<file path="src/rtl/conv_pkg.sv">
// Shared constants, state encoding and source-select codes for the
// convolution layer sequencer.
package conv_pkg;

    localparam int IMG_W  = 32;
    localparam int IMG_H  = 32;
    localparam int K      = 3;
    localparam int CH     = 64;
    localparam int ADDR_W = 10;
    localparam int LAT    = 5;

    typedef enum logic [2:0] {
        ST_IDLE,
        ST_RUN,
        ST_DRAIN,
        ST_DONE,
        ST_HOST
    } state_t;

    localparam logic [1:0] SEL_IN      = 2'd0;
    localparam logic [1:0] SEL_KER     = 2'd1;
    localparam logic [1:0] SEL_OUT     = 2'd2;
    localparam logic [1:0] SEL_OUT_ALT = 2'd3;

    // Counter width for a range of `limit` values, never narrower than 1 bit.
    function automatic int cnt_w(input int limit);
        return (limit > 1) ? $clog2(limit) : 1;
    endfunction

endpackage

</file>
<file path="src/rtl/conv_loop_counter.sv">
// Five-level loop nest (m, n, mk, nk, ck) with ck innermost; advances only
// when en is high and flags the final tap of the layer.
module conv_loop_counter
    import conv_pkg::*;
#(
    parameter int IMG_W = conv_pkg::IMG_W,
    parameter int IMG_H = conv_pkg::IMG_H,
    parameter int K     = conv_pkg::K,
    parameter int CH    = conv_pkg::CH,
    parameter int MW    = cnt_w(IMG_H),
    parameter int NW    = cnt_w(IMG_W),
    parameter int KW    = cnt_w(K),
    parameter int CW    = cnt_w(CH)
) (
    input  logic          clk,
    input  logic          rst,
    input  logic          en,
    output logic [MW-1:0] m,
    output logic [NW-1:0] n,
    output logic [KW-1:0] mk,
    output logic [KW-1:0] nk,
    output logic [CW-1:0] ck,
    output logic          last
);

    logic m_max, n_max, mk_max, nk_max, ck_max;

    assign m_max  = (m  == MW'(IMG_H - 1));
    assign n_max  = (n  == NW'(IMG_W - 1));
    assign mk_max = (mk == KW'(K - 1));
    assign nk_max = (nk == KW'(K - 1));
    assign ck_max = (ck == CW'(CH - 1));
    assign last   = m_max & n_max & mk_max & nk_max & ck_max;

    always_ff @(posedge clk) begin
        if (rst) begin
            m  <= '0;
            n  <= '0;
            mk <= '0;
            nk <= '0;
            ck <= '0;
        end else if (en) begin
            if (!ck_max) begin
                ck <= ck + 1'b1;
            end else begin
                ck <= '0;
                if (!nk_max) begin
                    nk <= nk + 1'b1;
                end else begin
                    nk <= '0;
                    if (!mk_max) begin
                        mk <= mk + 1'b1;
                    end else begin
                        mk <= '0;
                        if (!n_max) begin
                            n <= n + 1'b1;
                        end else begin
                            n <= '0;
                            m <= m_max ? '0 : m + 1'b1;
                        end
                    end
                end
            end
        end
    end

endmodule

</file>
<file path="src/rtl/conv_sequencer.sv">
// Sequences the 3x3 convolution datapath over the feature map, issues BRAM
// addresses and accumulate controls, and lends the address ports to the host.
module conv_sequencer
    import conv_pkg::*;
#(
    parameter int IMG_W  = conv_pkg::IMG_W,
    parameter int IMG_H  = conv_pkg::IMG_H,
    parameter int K      = conv_pkg::K,
    parameter int CH     = conv_pkg::CH,
    parameter int ADDR_W = conv_pkg::ADDR_W,
    parameter int LAT    = conv_pkg::LAT
) (
    input  logic              clk,
    input  logic              rst_n,
    input  logic              start,
    input  logic              stall,
    input  logic              host_req,
    input  logic [11:0]       host_addr,
    output logic              busy,
    output logic              done,
    output logic              host_grant,
    output logic [1:0]        sel,
    output logic [ADDR_W-1:0] in_addr,
    output logic [ADDR_W-1:0] k_addr,
    output logic [ADDR_W-1:0] out_rd_addr,
    output logic [ADDR_W-1:0] out_wr_addr,
    output logic              out_we,
    output logic              acc_valid,
    output logic              acc_first,
    output logic              pad_skip,
    output logic [5:0]        ch_idx
);

    localparam int MW = cnt_w(IMG_H);
    localparam int NW = cnt_w(IMG_W);
    localparam int KW = cnt_w(K);
    localparam int CW = cnt_w(CH);
    localparam int DW = cnt_w(LAT);

    function automatic logic signed [6:0] offset(input int pos, input int tap);
        return 7'(pos + 1 - tap);
    endfunction

    function automatic logic outside(input logic signed [6:0] o, input int lim);
        return (int'(o) < 0) || (int'(o) >= lim);
    endfunction

    function automatic logic [ADDR_W-1:0] lin_addr(input int row, input int col);
        return ADDR_W'(row * IMG_W + col);
    endfunction

    state_t            state, state_next;
    logic [DW-1:0]     drain_cnt;
    logic              vld_p0;
    logic              last_tap;
    logic [MW-1:0]     m;
    logic [NW-1:0]     n;
    logic [KW-1:0]     mk, nk;
    logic [CW-1:0]     ck;

    logic signed [6:0] om_p0, on_p0;
    logic              pad_p0, first_p0;
    logic [ADDR_W-1:0] in_addr_p0, k_addr_p0, out_addr_p0, host_word;

    logic [LAT-1:0]              wb_we_p;
    logic [LAT-1:0][ADDR_W-1:0]  wb_addr_p;

    conv_loop_counter #(
        .IMG_W (IMG_W),
        .IMG_H (IMG_H),
        .K     (K),
        .CH    (CH)
    ) u_loop (
        .clk  (clk),
        .rst  (rst_n),
        .en   (vld_p0),
        .m    (m),
        .n    (n),
        .mk   (mk),
        .nk   (nk),
        .ck   (ck),
        .last (last_tap)
    );

    always_ff @(posedge clk) begin
        if (rst_n) begin
            state     <= ST_IDLE;
            drain_cnt <= '0;
        end else begin
            state     <= state_next;
            drain_cnt <= (state == ST_DRAIN) ? drain_cnt + 1'b1 : '0;
        end
    end

    always_comb begin
        state_next = state;
        vld_p0     = 1'b0;
        case (state)
            ST_IDLE: begin
                if (start)         state_next = ST_RUN;
                else if (host_req) state_next = ST_HOST;
            end
            ST_RUN: begin
                if (!stall) begin
                    vld_p0 = 1'b1;
                    if (last_tap) state_next = ST_DRAIN;
                end
            end
            ST_DRAIN: begin
                if (drain_cnt == DW'(LAT - 1)) state_next = ST_DONE;
            end
            ST_DONE:  state_next = ST_IDLE;
            ST_HOST: begin
                if (!host_req) state_next = ST_IDLE;
            end
            default:  state_next = ST_IDLE;
        endcase
    end

    // Stage p0: tap geometry from the live loop counters
    always_comb begin
        om_p0       = offset(int'(m), int'(mk));
        on_p0       = offset(int'(n), int'(nk));
        pad_p0      = outside(om_p0, IMG_H) | outside(on_p0, IMG_W);
        first_p0    = ((mk == '0) | (m == '0)) & ((nk == '0) | (n == '0)) & !pad_p0;
        in_addr_p0  = lin_addr(int'(m), int'(n));
        k_addr_p0   = ADDR_W'((K * int'(mk) + int'(nk)) * CH + int'(ck));
        out_addr_p0 = pad_p0 ? '0 : lin_addr(int'(om_p0), int'(on_p0));
        host_word   = ADDR_W'(host_addr[11:2]);
    end

    // Stage p1: registered tap / host outputs; held while nothing is issued
    always_ff @(posedge clk) begin
        if (rst_n) begin
            busy        <= 1'b0;
            done        <= 1'b0;
            host_grant  <= 1'b0;
            sel         <= 2'b00;
            in_addr     <= '0;
            k_addr      <= '0;
            out_rd_addr <= '0;
            acc_valid   <= 1'b0;
            acc_first   <= 1'b0;
            pad_skip    <= 1'b0;
            ch_idx      <= '0;
        end else begin
            busy       <= (state == ST_RUN) || (state == ST_DRAIN);
            done       <= (state == ST_DONE);
            host_grant <= (state == ST_HOST);
            acc_valid  <= vld_p0;
            if (vld_p0) begin
                in_addr     <= in_addr_p0;
                k_addr      <= k_addr_p0;
                out_rd_addr <= out_addr_p0;
                acc_first   <= first_p0;
                pad_skip    <= pad_p0;
                ch_idx      <= 6'(ck);
            end else if (state == ST_HOST) begin
                in_addr     <= host_word;
                k_addr      <= host_word;
                out_rd_addr <= host_word;
                sel         <= host_addr[1:0];
            end
        end
    end

    // Stages p2..p(LAT+1): write-back delay line, free-running even under stall
    always_ff @(posedge clk) begin
        if (rst_n) begin
            wb_we_p   <= '0;
            wb_addr_p <= '0;
        end else begin
            wb_we_p[0]   <= acc_valid & ~pad_skip;
            wb_addr_p[0] <= out_rd_addr;
            for (int i = 1; i < LAT; i++) begin
                wb_we_p[i]   <= wb_we_p[i-1];
                wb_addr_p[i] <= wb_addr_p[i-1];
            end
        end
    end

    assign out_we      = wb_we_p[LAT-1];
    assign out_wr_addr = wb_addr_p[LAT-1];

endmodule

</file>
<file path="config.mk">
export PLATFORM = asap7
export DESIGN_NAME = conv_sequencer
export DESIGN_NICKNAME = d
export VERILOG_FILES = /design/src/rtl/conv_pkg.sv /design/src/rtl/conv_loop_counter.sv /design/src/rtl/conv_sequencer.sv
export SDC_FILE = /design/constraint.sdc
export NUM_CORES = 1
export LEC_CHECK = 0
export BUFFER_PORTS_ARGS = -buffer_cell BUFx2_ASAP7_75t_R
export CORE_ASPECT_RATIO = 1.75
export CORE_MARGIN = 1.2
export CORE_UTILIZATION = 58
export CORNER = BC
export CTS_CLUSTER_SIZE = 20
export DETAILED_ROUTE_END_ITERATION = 8
export PLACE_DENSITY = 0.83
export SLEW_MARGIN = 15
export SYNTH_ARGS = -nofsm -noshare
export SYNTH_HDL_FRONTEND = slang
export SYNTH_SLANG_ARGS = --single-unit
</file>
<file path="constraint.sdc">
# times in ps, capacitances in fF
create_clock -name clk -period 410 [get_ports clk]
set_clock_uncertainty 5 [all_clocks]
set_input_delay 82 -clock clk [delete_from_list [all_inputs] [get_ports clk]]
set_output_delay 82 -clock clk [all_outputs]
set_load 5 [all_outputs]
</file>
**Word-level counts from Yosys, hierarchy flattened**

Cells that the tools add are included.

- Register bits after elaboration: 125
- Output and inout bits: 55

- Add/subtract/negate cells: 14
- $mul: 1
- Magnitude comparators: 4
- Eq/ne operators: 15
- Multiplexer cells: 19
- Bitwise gates (word level): 13
- Reduce and logical (&&, ||, !) cells: 17

Operator list:

| kind | number |
|---|---|
| $mux 10 | 5 |
| $mux 3 | 6 |
| $ge 7x7->1 const B | 2 |
| $lt 7x1->1 const B | 2 |
| $sub 6x2->7 | 2 |
| $add 5x1->6 const B | 2 |
| $pmux 3 s4 | 1 |
| $add 10x5->10 | 1 |
| $add 10x6->10 | 1 |
| $add 10x7->10 | 1 |
| $add 5x1->5 const B | 2 |
| $eq 5x5->1 const B | 2 |
| $logic_not 5->1 | 2 |
| $mux 5 | 2 |
| $reduce_and 5->1 | 2 |
| $and 1x1->1 | 7 |
| $add 6x1->6 const B | 1 |
| $eq 3x2->1 const B | 2 |
| $eq 3x3->1 const B | 2 |
| $eq 6x6->1 const B | 1 |
| $mux 6 | 1 |
| $ne 2x2->1 const B | 3 |
| $add 2x1->2 const B | 2 |
| $add 4x2->4 | 1 |
| 19 further kinds | 30 |

**Longest topological paths before layout**

Gate-level depths: netlist of the first run.

- Word-level depth: 8
- Depth in mapped cells: 14

**Cells and area by module**

A second synthesis of the first run with hierarchy kept.

- Cells, all modules: 622
- Area total of the unflattened synthesis: 81.663 um2

By module, submodules not included:

| module | times used | cells each | area each (um2) | sequential area each (um2) |
|---|---|---|---|---|
| conv_sequencer | 1 | 487 | 65.202 | 30.618 |
| conv_loop_counter | 1 | 135 | 16.461 | 5.832 |

**Worst setup path after synthesis of the first run**

No wires, ideal clock.

- Path type: register -> register
- Start: register u_loop.m[1]
- End: register out_rd_addr[9]
- Data arrival time: 286.5 ps
- Data required time: 395.8 ps
- Setup slack: 109.3 ps
- Cell stages (with the launch flop): 10
- Buffers on the path: 1
- Clock period less this slack: 300.7 ps
- Cells stage by stage: DFFHQNx1 -> BUFx2 -> XOR2x2 -> AND3x1 -> FAx1 -> NAND2x1 -> AO31x2 -> OAI21x1 -> OA211x2 -> AO221x1

- Longest elaborated chain between the ends: 7
- Elaborated cells on any way between the ends: 9

RTL lines:

| element | RTL line | text |
|---|---|---|
| start: declaration | conv_loop_counter.sv:18 | `output logic [MW-1:0] m,` |
| start signal: assignment | conv_loop_counter.sv:59 | `m <= m_max ? '0 : m + 1'b1;` |
| $add 5x1->6 * | conv_sequencer.sv:41 | `return 7'(pos + 1 - tap);` |
| $sub 6x2->7 * | conv_sequencer.sv:41 |  |
| $lt 7x1->1 / $ge 7x7->1 (equally long branches) | conv_sequencer.sv:45 | `return (int'(o) < 0) \|\| (int'(o) >= lim);` |
| $logic_or 1x1->1 | conv_sequencer.sv:45 |  |
| $or 1x1->1 | conv_sequencer.sv:124 | `pad_p0 = outside(om_p0, IMG_H) \| outside(on_p0, IMG_W);` |
| $mux 10 * | conv_sequencer.sv:128 | `out_addr_p0 = pad_p0 ? '0 : lin_addr(int'(om_p0), int'(on_p0));` |
| $mux 10 * | conv_sequencer.sv:151 | `if (vld_p0) begin` |
| end signal: assignment | conv_sequencer.sv:154 | `out_rd_addr <= out_addr_p0;` |
| end signal: assignment | conv_sequencer.sv:161 | `out_rd_addr <= host_word;` |
| end: declaration | conv_sequencer.sv:25 | `output logic [ADDR_W-1:0] out_rd_addr,` |

Every way passes the cells marked *; elsewhere a longest branch is shown, timed or not.
A chain may end at the register's enable or synchronous reset.

**Final worst setup path of the first run**

- Start: register u_loop.n[1]
- End: register out_rd_addr[9]

- Longest elaborated chain between the ends: 7
- Elaborated cells on any way between the ends: 9

RTL lines:

| element | RTL line | text |
|---|---|---|
| start: declaration | conv_loop_counter.sv:19 | `output logic [NW-1:0] n,` |
| start signal: assignment | conv_loop_counter.sv:56 | `n <= n + 1'b1;` |
| $add 5x1->6 * | conv_sequencer.sv:41 |  |
| $sub 6x2->7 * | conv_sequencer.sv:41 |  |
| $lt 7x1->1 / $ge 7x7->1 (equally long branches) | conv_sequencer.sv:45 |  |
| $logic_or 1x1->1 | conv_sequencer.sv:45 |  |
| $or 1x1->1 | conv_sequencer.sv:124 |  |
| $mux 10 * | conv_sequencer.sv:128 |  |
| $mux 10 * | conv_sequencer.sv:151 |  |

Marks and branches as above.

==> results of run 1 <==
## synth_stat cells (all sizes together) (3+ instances only)
cell type,number,area [sq um]
OR3,17,1.55
BUF,49,3.73
AOI21,5,0.583
XNOR2,13,2.10
OAI22,4,0.583
FA,5,1.02
XOR2,6,0.962
AND2,17,1.55
AO21,11,0.962
INV,73,3.21
OR4,10,1.05
NOR2,88,7.70
OR2,12,1.08
AND3,25,2.20
OA211,19,2.22
NAND2,32,2.86
OR5,4,0.467
AO32,5,0.583
AO22,3,0.394
OA21,34,3.47
OAI21,9,1.05
DFFHQN,125,36.5
## metal layers
layer | share of wire (%) | up-vias | GRT usage, % | routed length (um)
M7 | 0 | - | 0 | 0
M6 | 0 | 0 | 0 | 0
M5 | 3.6 | 0 | 2.93 | 49
M4 | 6.4 | 62 | 2.40 | 87
M3 | 57 | 227 | 19.8 | 779
M2 | 33 | 2580 | 16.3 | 452
M1 | - | 1916 | - | -
## logic make-up after synthesis
| logic type | after synthesis |
|---|---|
| adder cells (fa/ha/maj) | 5 |
| AND/OR/NAND/NOR | 210 |
| flip-flops | 125 |
| buffers and inverters | 122 |
| AO/OA/AOI/OAI | 95 |
| XOR/XNOR | 19 |
## sequential cells by signal (all words and copies together) (netlist names), 2 cells and up
register     flops
u_loop.m         5
k_addr          10
out_wr_addr     10
sel              2
out_rd_addr     10
in_addr         10
u_loop.ck        6
drain_cnt        3
u_loop.n         5
u_loop.mk        2
wb_we_p          5
ch_idx           6
u_loop.nk        2
wb_addr_p       40
state            3
## where the power goes
| part | internal (uW) | switching [uW] | leakage (uW) | total (uW) |
|---|---|---|---|---|
| logic | 30.4 | 47.6 | 0.0297 | 78.1 |
| registers | 477 | 8.36 | 0.0206 | 485 |
| clock network | 408 | 193 | 0.00590 | 601 |
## layout make-up
| type | count | area share [%] |
|---|---|---|
| multi-input combinational | 329 | 38.3 |
| clock buffer | 27 | 6.57 |
| inverter | 73 | 3.62 |
| timing repair buffer | 76 | 6.33 |
| tap | 112 | 3.68 |
| clock inverter | 4 | 0.411 |
| sequential | 125 | 41.1 |
## critical path, stage by stage, from the launching register on
cell	delay (ps)
DFFHQNx1	61
XOR2x2	37
AND3x1	22
FAx1	23
NOR2x1	11
AO32x1	23
NAND2x1	10
FAx1	16
INVx1	19
NAND2x1	13
AO31x2	20
OAI21x1	8
OA211x2	26
AO221x1	22
## per-stage QoR
| stage | std cells | utilization (%) |
|---|---|---|
| final | 746 | 67.9 |
| after detailed placement | 715 | 63.2 |
| after global routing | 746 | 67.9 |
| after CTS | 746 | 67.9 |
| after global placement | 715 | 63.2 |
| after floorplan | 576 | - |
## final timing paths
check                                    from        endpoint  slack [ps]  depth (start not counted)
worst max-delay path              u_loop.n[1]  out_rd_addr[9]          89                         13
worst min-delay path            wb_addr_p[38]  out_wr_addr[8]          24                          1
worst max register to register    u_loop.n[1]  out_rd_addr[9]          89                         13
worst min register to register  wb_addr_p[38]  out_wr_addr[8]          24                          1
==> out/qor.txt, run 1 <==
final setup TNS = 0 ps
final setup violating endpoints = 0
Starting Density = 59.2%
Root Buffer = BUFx4
die area = 197 sq um
initial DRC count = 149
footprint of the multi-input gates = 34.0 sq um
Netlist cell types = 39
relative slew slack = 60.7%
share of cells above drive strength 1 = 34.1%
largest family of logic cells by synthesized area = simple AND/OR/NAND/NOR gates
clock slew at reported path FFs = 11 ps
pins over their slew limit = 0
CORE AREA = 131 sq um
crit path DAT = 372 ps
area of the mapped netlist = 77.4 sq um
input/output buffers = 71
Max-Cap Viols = 0
CTS Buffer Depth = 2
worst endpoint required time = 461 ps
CTS buffer count = 17
TritonCTS clock tree = done
Fin. Hold Viols = 0
drt total wl = 1370 um
Num Clock Sinks = 125
HPWL Detailed = 1020 um
vias = 4785
Min-Delay Path Class = reg -> reg
CTS H-tree depth = 4
Synth async-reset ratio = 0%
xor and xnor area share after synthesis = 3.96%
Post-CTS Hold Fix Bufs = 0
NumNets Final = 644
fin crit period = 321 ps
total congestion overflow = 0
post-synthesis adder-cell area fraction = 1.32%
Synth Warn # = 1
total power = 1160 uW
syn nets = 598
#FFs+latches synth = 125
RSZ-0062 raised after global routing = no
worst slew pin tran = 126 ps
Final Cycle Share = 78.4%
Simple-Gate Fraction of Synth Area = 24.7%
Total GRT Usage = 8.63%
row count = 56
area occupied by registers = 36.5 sq um
post-synthesis average cell area = 0.134 sq um
ys flop type = DFFHQNx1
first drt pass iteration count = 4
Clk Latency, worst-skew pair = 61 ps
chip height = 17.7 um
Chip Width = 11.1 um
Gate Count Post-Synth = 576
filler cell count = 633
vias in the first global route = 4521
Leak = 0.0562 uW
CP Launch Type = flip-flop
endpoint class of the critical path = flip-flop
worst hold slack = 24.0 ps
first-pass GRT wire length = 2190 um
Compound-Gate Fraction of Synth Area = 14.0%
fin area = 88.7 sq um
Routed Antenna Nets = 0
WS Path Type = reg -> reg
Setup Slack @ Placement = 89.4 ps
gpl congestion = 0.536
largest net degree at the start of global routing = 41
worst vdd ir = 5.54 mV
status = complete, no violations
postcts setup bufs = 0
routed length per instance = 1.83 um
commonest non-fill, non-tap cell in the layout = DFFHQNx1
Ports = 72
crit-path max FO = 10
most frequent cells in the layout = DFFHQNx1 (125), NOR2x1 (88), BUFx2 (74), INVx1 (72), OA21x2 (34)
fmax = 3110 MHz
# DRC = 0
register area share after synthesis = 47.1%
final worst-path setup slack = 88.6 ps
PostCTS Resize Cnt = 0
Cell Area, Placed = 82.5 sq um
Via density = 6.41
Area Growth Syn to Fin = 14.7%
PwrDens = 13100 nW/um^2
antenna diode count = 0
Power figures use the tool's default switching activity.
==> run 2: changes to the inputs <==
Settings changed: ABC_AREA from default to 1.
Clock period 410 ps to 307 ps, I/O delays scaled along.
==> run 2 against run 1 <==
Effect of this change:
- flip-flop and latch count unchanged
- combinational power rose to 5.8 times the previous value
- global-route usage increased by 0.61 points
==> out/qor.txt, run 2 <==
status = complete, no violations
Post-CTS Hold Fix Bufs = 0
final setup TNS = 0 ps
M3 WL = 849 um
register area share after synthesis = 46.5%
final non-filler cell total = 803
worst hold slack = 9.56 ps
Final Cycle Share = 98.7%
Gate Count Post-Synth = 602
Reg2Reg Depth = 13
syn nets = 624
endpoint class of the critical path = flip-flop
drt total wl = 1470 um
Via density = 6.22
pins over their slew limit = 0
Routed Antenna Nets = 0
input/output buffers = 71
Leak = 0.0605 uW
worst endpoint required time = 353 ps
total power = 1960 uW
area of the mapped netlist = 78.4 sq um
antenna diode count = 0
WS Path Type = reg -> reg
first-pass GRT wire length = 2350 um
PostCTS Resize Cnt = 0
chip height = 17.8 um
M2 wire length = 435 um
largest net degree at the start of global routing = 67
Ports = 72
#FFs+latches synth = 125
total congestion overflow = 0
Chip Width = 11.2 um
CTS H-tree depth = 4
relative slew slack = 59.7%
TritonCTS clock tree = done
RSZ-0062 raised after global routing = yes
Hold EP = sel[0]
gpl congestion = 0.578
hold-critical path depth = 2
top sig layer = M5
FF-to-FF setup slack = 4 ps
routed length per instance = 1.83 um
HPWL Detailed = 1130 um
worst vdd ir = 6.10 mV
crit-path max FO = 3
fin crit period = 303 ps
area leader, netlist = DFFHQNx1
max reg flops = 40
CP Launch Type = flip-flop
CTS Buffer Depth = 2
NumNets Final = 700
post-synthesis average cell area = 0.130 sq um
vias in the first global route = 5010
FF-to-FF Start = u_loop.n[1]
most frequent cells in the layout = DFFHQNx1 (124), INVx1 (101), NOR2x1 (87), BUFx2 (71), OA21x2 (33)
Num Clock Sinks = 125
Max-Cap Viols = 0
Starting Density = 59.3%
# DRC = 0
Total GRT Usage = 9.24%
Most flops, register = wb_addr_p
hold path startpoint = host_addr[0]
Worst path slowest cell = DFFHQNx2
commonest non-fill, non-tap cell in the layout = DFFHQNx1
CTS buffer count = 17
die area = 199 sq um
ys flop type = DFFHQNx1
initial DRC count = 106
final worst-path setup slack = 4.11 ps
filler cell count = 665
Root Buffer = BUFx4
fmax = 3300 MHz
worst r2r dst = out_rd_addr[8]
ranking of synthesized cells by area = DFFHQNx1 (46%), NOR2x1 (9.7%), INVx1 (5.6%)
clock slew at reported path FFs = 12 ps
final setup violating endpoints = 0
Fin. Hold Viols = 0
Min-Delay Path Class = in -> reg
Clk Latency, worst-skew pair = 61 ps
crit path DAT = 349 ps
share of cells above drive strength 1 = 32.7%
vias = 4996
Synth top cells by count = DFFHQNx1 (125), INVx1 (101), NOR2x1 (87)
Setup Slack @ Placement = -4.07 ps
Cells after DPL = 766
Netlist cell types = 34
CORE AREA = 132 sq um
share of the synthesized area in the top cell type = 46.5%
PwrDens = 21200 nW/um^2
row count = 56
Synth async-reset ratio = 0%
Crit path largest cell delay = 44 ps
M4 routed WL = 115 um
area occupied by registers = 36.5 sq um
Area Growth Syn to Fin = 17.8%
first drt pass iteration count = 4
footprint of the multi-input gates = 34.3 sq um
CP dominant cell by count = FAx1
crit-path cells = XOR2x2 > AND2x4 > FAx1 > NAND2x1 > OAI21x1 > NAND2x1 > FAx1 > INVx1 > FAx1 > XNOR2x2 > XOR2x2 > AND2x4 > OA21x2
worst slew pin tran = 129 ps
Synth Warn # = 1
most common cell in the netlist = DFFHQNx1
crit path from = u_loop.n[1]
## run 2: cell count changes after synthesis, sizes merged, moves of 4 or more
cell / previous run / this run
XNOR2: 13 / 6
OR3: 17 / 0
INV: 73 / 104
OR4: 10 / 1
AO21: 11 / 28
AO32: 5 / 11
AND2: 17 / 33
OR2: 12 / 0
NAND3: 0 / 4
BUF: 49 / 39
AND3: 25 / 31
OAI21: 9 / 16
OA211: 19 / 4
AOI21: 5 / 19
## run 2: repair_timing
item / 4_1_cts / 5_1_grt
setup endpoints to repair: 1 / 1
pin swaps: 1 / 5
setup buffers: 2 / 3
## run 2: logic make-up (layout without fill, tap and decap cells)
| group | Yosys count | in the layout | share of synthesized area, % |
|---|---|---|---|
| and+or+nand+nor | 197 | 197 | 23.3 |
| buffers and inverters | 143 | 232 | 9.87 |
| DFF | 125 | 125 | 46.5 |
| AOI/OAI and AO/OA | 117 | 117 | 16.0 |
| xor gates and xnor gates | 15 | 15 | 3.07 |
| adders and majority gates | 5 | 5 | 1.30 |
## run 2: stage by stage
step,utilization [%],area (sq um)
6_report,69.8,92.4
3_5_place_dp,64.9,85.8
5_1_grt,69.8,92.4
4_1_cts,69.6,92.1
3_3_place_gp,64.9,85.8
2_1_floorplan,-,78.5
## run 2: report_power, final
| group | internal, uW | total, uW | switching, uW |
|---|---|---|---|
| logic | 174 | 453 | 279 |
| registers | 728 | 762 | 33.7 |
| clock network | 450 | 744 | 294 |
## run 2: worst max-delay path, delay by kind of cell, from the launching register on
family          cells  cell delay (ps)
flops               1               44
simple gates        4               65
buf+inv             1               17
fa+ha+maj           3               56
compound gates      2               28
xor+xnor            3               78
## run 2: routing by layer
metal / track usage (%) / vias up
M1: - / 2013
M2: 16.1 / 2675
M3: 22.1 / 246
M4: 2.67 / 62
M5: 3.42 / 0
M6: 0 / 0
M7: 0 / -
## run 2: cell type report
type	count	area share [%]
flip-flops and latches	125	39.5
multi-input cells	334	37.1
repair buffers	96	8.10
inverters	104	5.15
clock buffers	21	4.97
well taps	112	3.54
clock inverters	11	1.66
## run 2: how the worst max path moves through the flow
stage / to / slack [ps] / cells past startpoint
finish: out_rd_addr[8] / 4 / 13
global route: out_rd_addr[8] / -3 / 13
CTS: out_rd_addr[8] / 2 / 13
detailed placement: out_rd_addr[8] / -4 / 10
global placement: out_rd_addr[8] / 5 / 10
floorplan: out_rd_addr[8] / -7 / 14
==> run 3: changes to the inputs <==
Settings changed: CORE_UTILIZATION 58 to 53, PLACE_DENSITY 0.83 to 0.8.
Clock period 307 ps to 274 ps, I/O delays scaled along.
==> run 3 against run 2 <==
Effect of this change:
- the flow now finishes with violations (negative setup slack)
- critical endpoint unchanged
- maximum frequency up 2.6%
- first-iteration DRC count up 10%
- clock power increased by 19%
- sequential share of layout area shrank 0.36 points
- via count fell by 1.1%
- combinational power up 13%
- largest cell class unchanged
- count of clock-buffer cells in the layout grew 3
- flip-flop and latch count unchanged
==> out/qor.txt, run 3 (same netlist as run 2, synthesis figures left out) <==
status = finished with violations
failing checks = negative setup slack
worst slew pin tran = 108 ps
total congestion overflow = 0
CTS buffer count = 17
footprint of the multi-input gates = 34.3 sq um
Min-Delay Path Class = in -> reg
Total GRT Usage = 8.52%
Sw Share = 29.3%
M2 wire length = 440 um
first-pass GRT wire length = 2320 um
row count = 59
initial DRC count = 117
Most flops, register = wb_addr_p
antenna diode count = 0
final setup TNS = -27.2 ps
Area Growth Syn to Fin = 18.9%
gpl congestion = 0.535
Root Buffer = BUFx4
Flop pwr share = 37.8%
final worst-path setup slack = -21.3 ps
fmax = 3390 MHz
CTS Buffer Depth = 2
Via density = 6.06
total power = 2250 uW
routed length per instance = 1.79 um
Chip Width = 11.6 um
M4 routed WL = 106 um
endpoint class of the critical path = flip-flop
share of cells above drive strength 1 = 33.3%
HPWL Detailed = 1120 um
CORE AREA = 145 sq um
internal power = 1590 uW
Ports = 72
die area = 214 sq um
# DRC = 0
worst hold slack = 2.78 ps
Max-Cap Viols = 0
max reg flops = 40
most frequent cells in the layout = DFFHQNx1 (124), INVx1 (101), NOR2x1 (87), BUFx2 (72), OA21x2 (33)
crit-path max FO = 3
Clk pwr share = 39.4%
Leak = 0.0618 uW
clock slew at reported path FFs = 11 ps
RSZ-0062 raised after global routing = yes
chip height = 18.5 um
PwrDens = 24200 nW/um^2
Starting Density = 53.9%
Final Cycle Share = 108%
fin crit period = 295 ps
area occupied by registers = 36.5 sq um
crit path DAT = 342 ps
worst vdd ir = 7.63 mV
Crit path largest cell delay = 43 ps
largest net degree at the start of global routing = 67
first drt pass iteration count = 4
vias = 4940
M3 WL = 834 um
Post-CTS Hold Fix Bufs = 0
pins over their slew limit = 0
worst endpoint required time = 321 ps
Sw Pwr = 662 uW
drt total wl = 1460 um
input/output buffers = 71
vias in the first global route = 4892
CTS H-tree depth = 4
CP dominant cell by count = FAx1
NumNets Final = 706
Worst path slowest cell = DFFHQNx2
Num Clock Sinks = 125
crit-path cells = XOR2x2 > AND2x4 > FAx1 > NAND2x1 > OAI21x1 > NAND2x1 > FAx1 > INVx1 > FAx1 > XNOR2x2 > XOR2x2 > AND2x4 > OA21x2
PostCTS Resize Cnt = 0
filler cell count = 728
commonest non-fill, non-tap cell in the layout = DFFHQNx1
WS Path Type = reg -> reg
Clk Latency, worst-skew pair = 62 ps
TritonCTS clock tree = done
relative slew slack = 66.4%
Fin. Hold Viols = 0
final setup violating endpoints = 2
CP Launch Type = flip-flop
Routed Antenna Nets = 0
Logic pwr share = 22.8%
run 3: changes by cell type in the layout (fill, tap and decap cells not counted):
cell          before  now
INVx3              3    5
CKINVDCx5p33       2    0
BUFx24             2    4
BUFx3             23   27
INVx5              5    2
BUFx6f             2    4
BUFx4f             1    2
BUFx2             71   72
BUFx12             1    0
run 3: worst paths after layout:
check | slack [ps] | end | startpoint | cells past startpoint
worst min-delay path | 3 | sel[0] | host_addr[0] | 2
worst max-delay path | -21 | out_rd_addr[8] | u_loop.n[1] | 13
worst max register to register | -21 | out_rd_addr[8] | u_loop.n[1] | 13
worst min register to register | 25 | wb_addr_p[16] | wb_addr_p[6] | 1
run 3: power groups by stage:
stage | clock network (uW) | registers (uW) | logic (uW)
global placement | 0 | 873 | 504
finish | 889 | 852 | 513
detailed placement | 0 | 874 | 510
floorplan | 0 | 871 | 407
global route | 915 | 856 | 532
CTS | 896 | 853 | 513
run 3: area by class of cell:
type,instances,area share (%)
flip-flops and latches,125,39.1
inverters,104,5.10
multi-input cells,334,36.8
clock buffers,24,5.82
clock inverters,8,0.782
well taps,118,3.69
repair buffers,102,8.71
run 3: repair_timing:
item                                    4_1_cts  5_1_grt
endpoints found under the setup margin        2        2
setup buffers                                 1        0
gates cloned                                  0        0
run 3: per-layer routing:
| metal | GRT usage (%) | part of all wire (%) | vias up |
|---|---|---|---|
| M2 | 14.6 | 30 | 2594 |
| M1 | - | - | 2025 |
| M6 | 0 | 0 | 0 |
| M4 | 2.32 | 7.3 | 73 |
| M3 | 20.2 | 57 | 248 |
| M7 | 0 | 0 | - |
| M5 | 3.92 | 5.5 | 0 |
run 3: critical path, delay by kind of cell (launching register included):
family	cells	cell delay, ps
adder cells (fa/ha/maj)	3	55
flip-flops	1	43
buffers and inverters	1	15
XOR/XNOR	3	76
AO/OA/AOI/OAI	2	28
AND/OR/NAND/NOR	4	61
run 3: through the flow:
step / setup WS [ps] / util [%] / area (sq um) / cells
6_report: -21.3 / 64.1 / 93.2 / 815
5_1_grt: -30.8 / 64.1 / 93.2 / 815
4_1_cts: -18.6 / 64.1 / 93.2 / 815
3_5_place_dp: -23.3 / 59.8 / 87.0 / 782
3_3_place_gp: -18.8 / 59.8 / 87.0 / 782
2_1_floorplan: -40.4 / - / 78.5 / 602
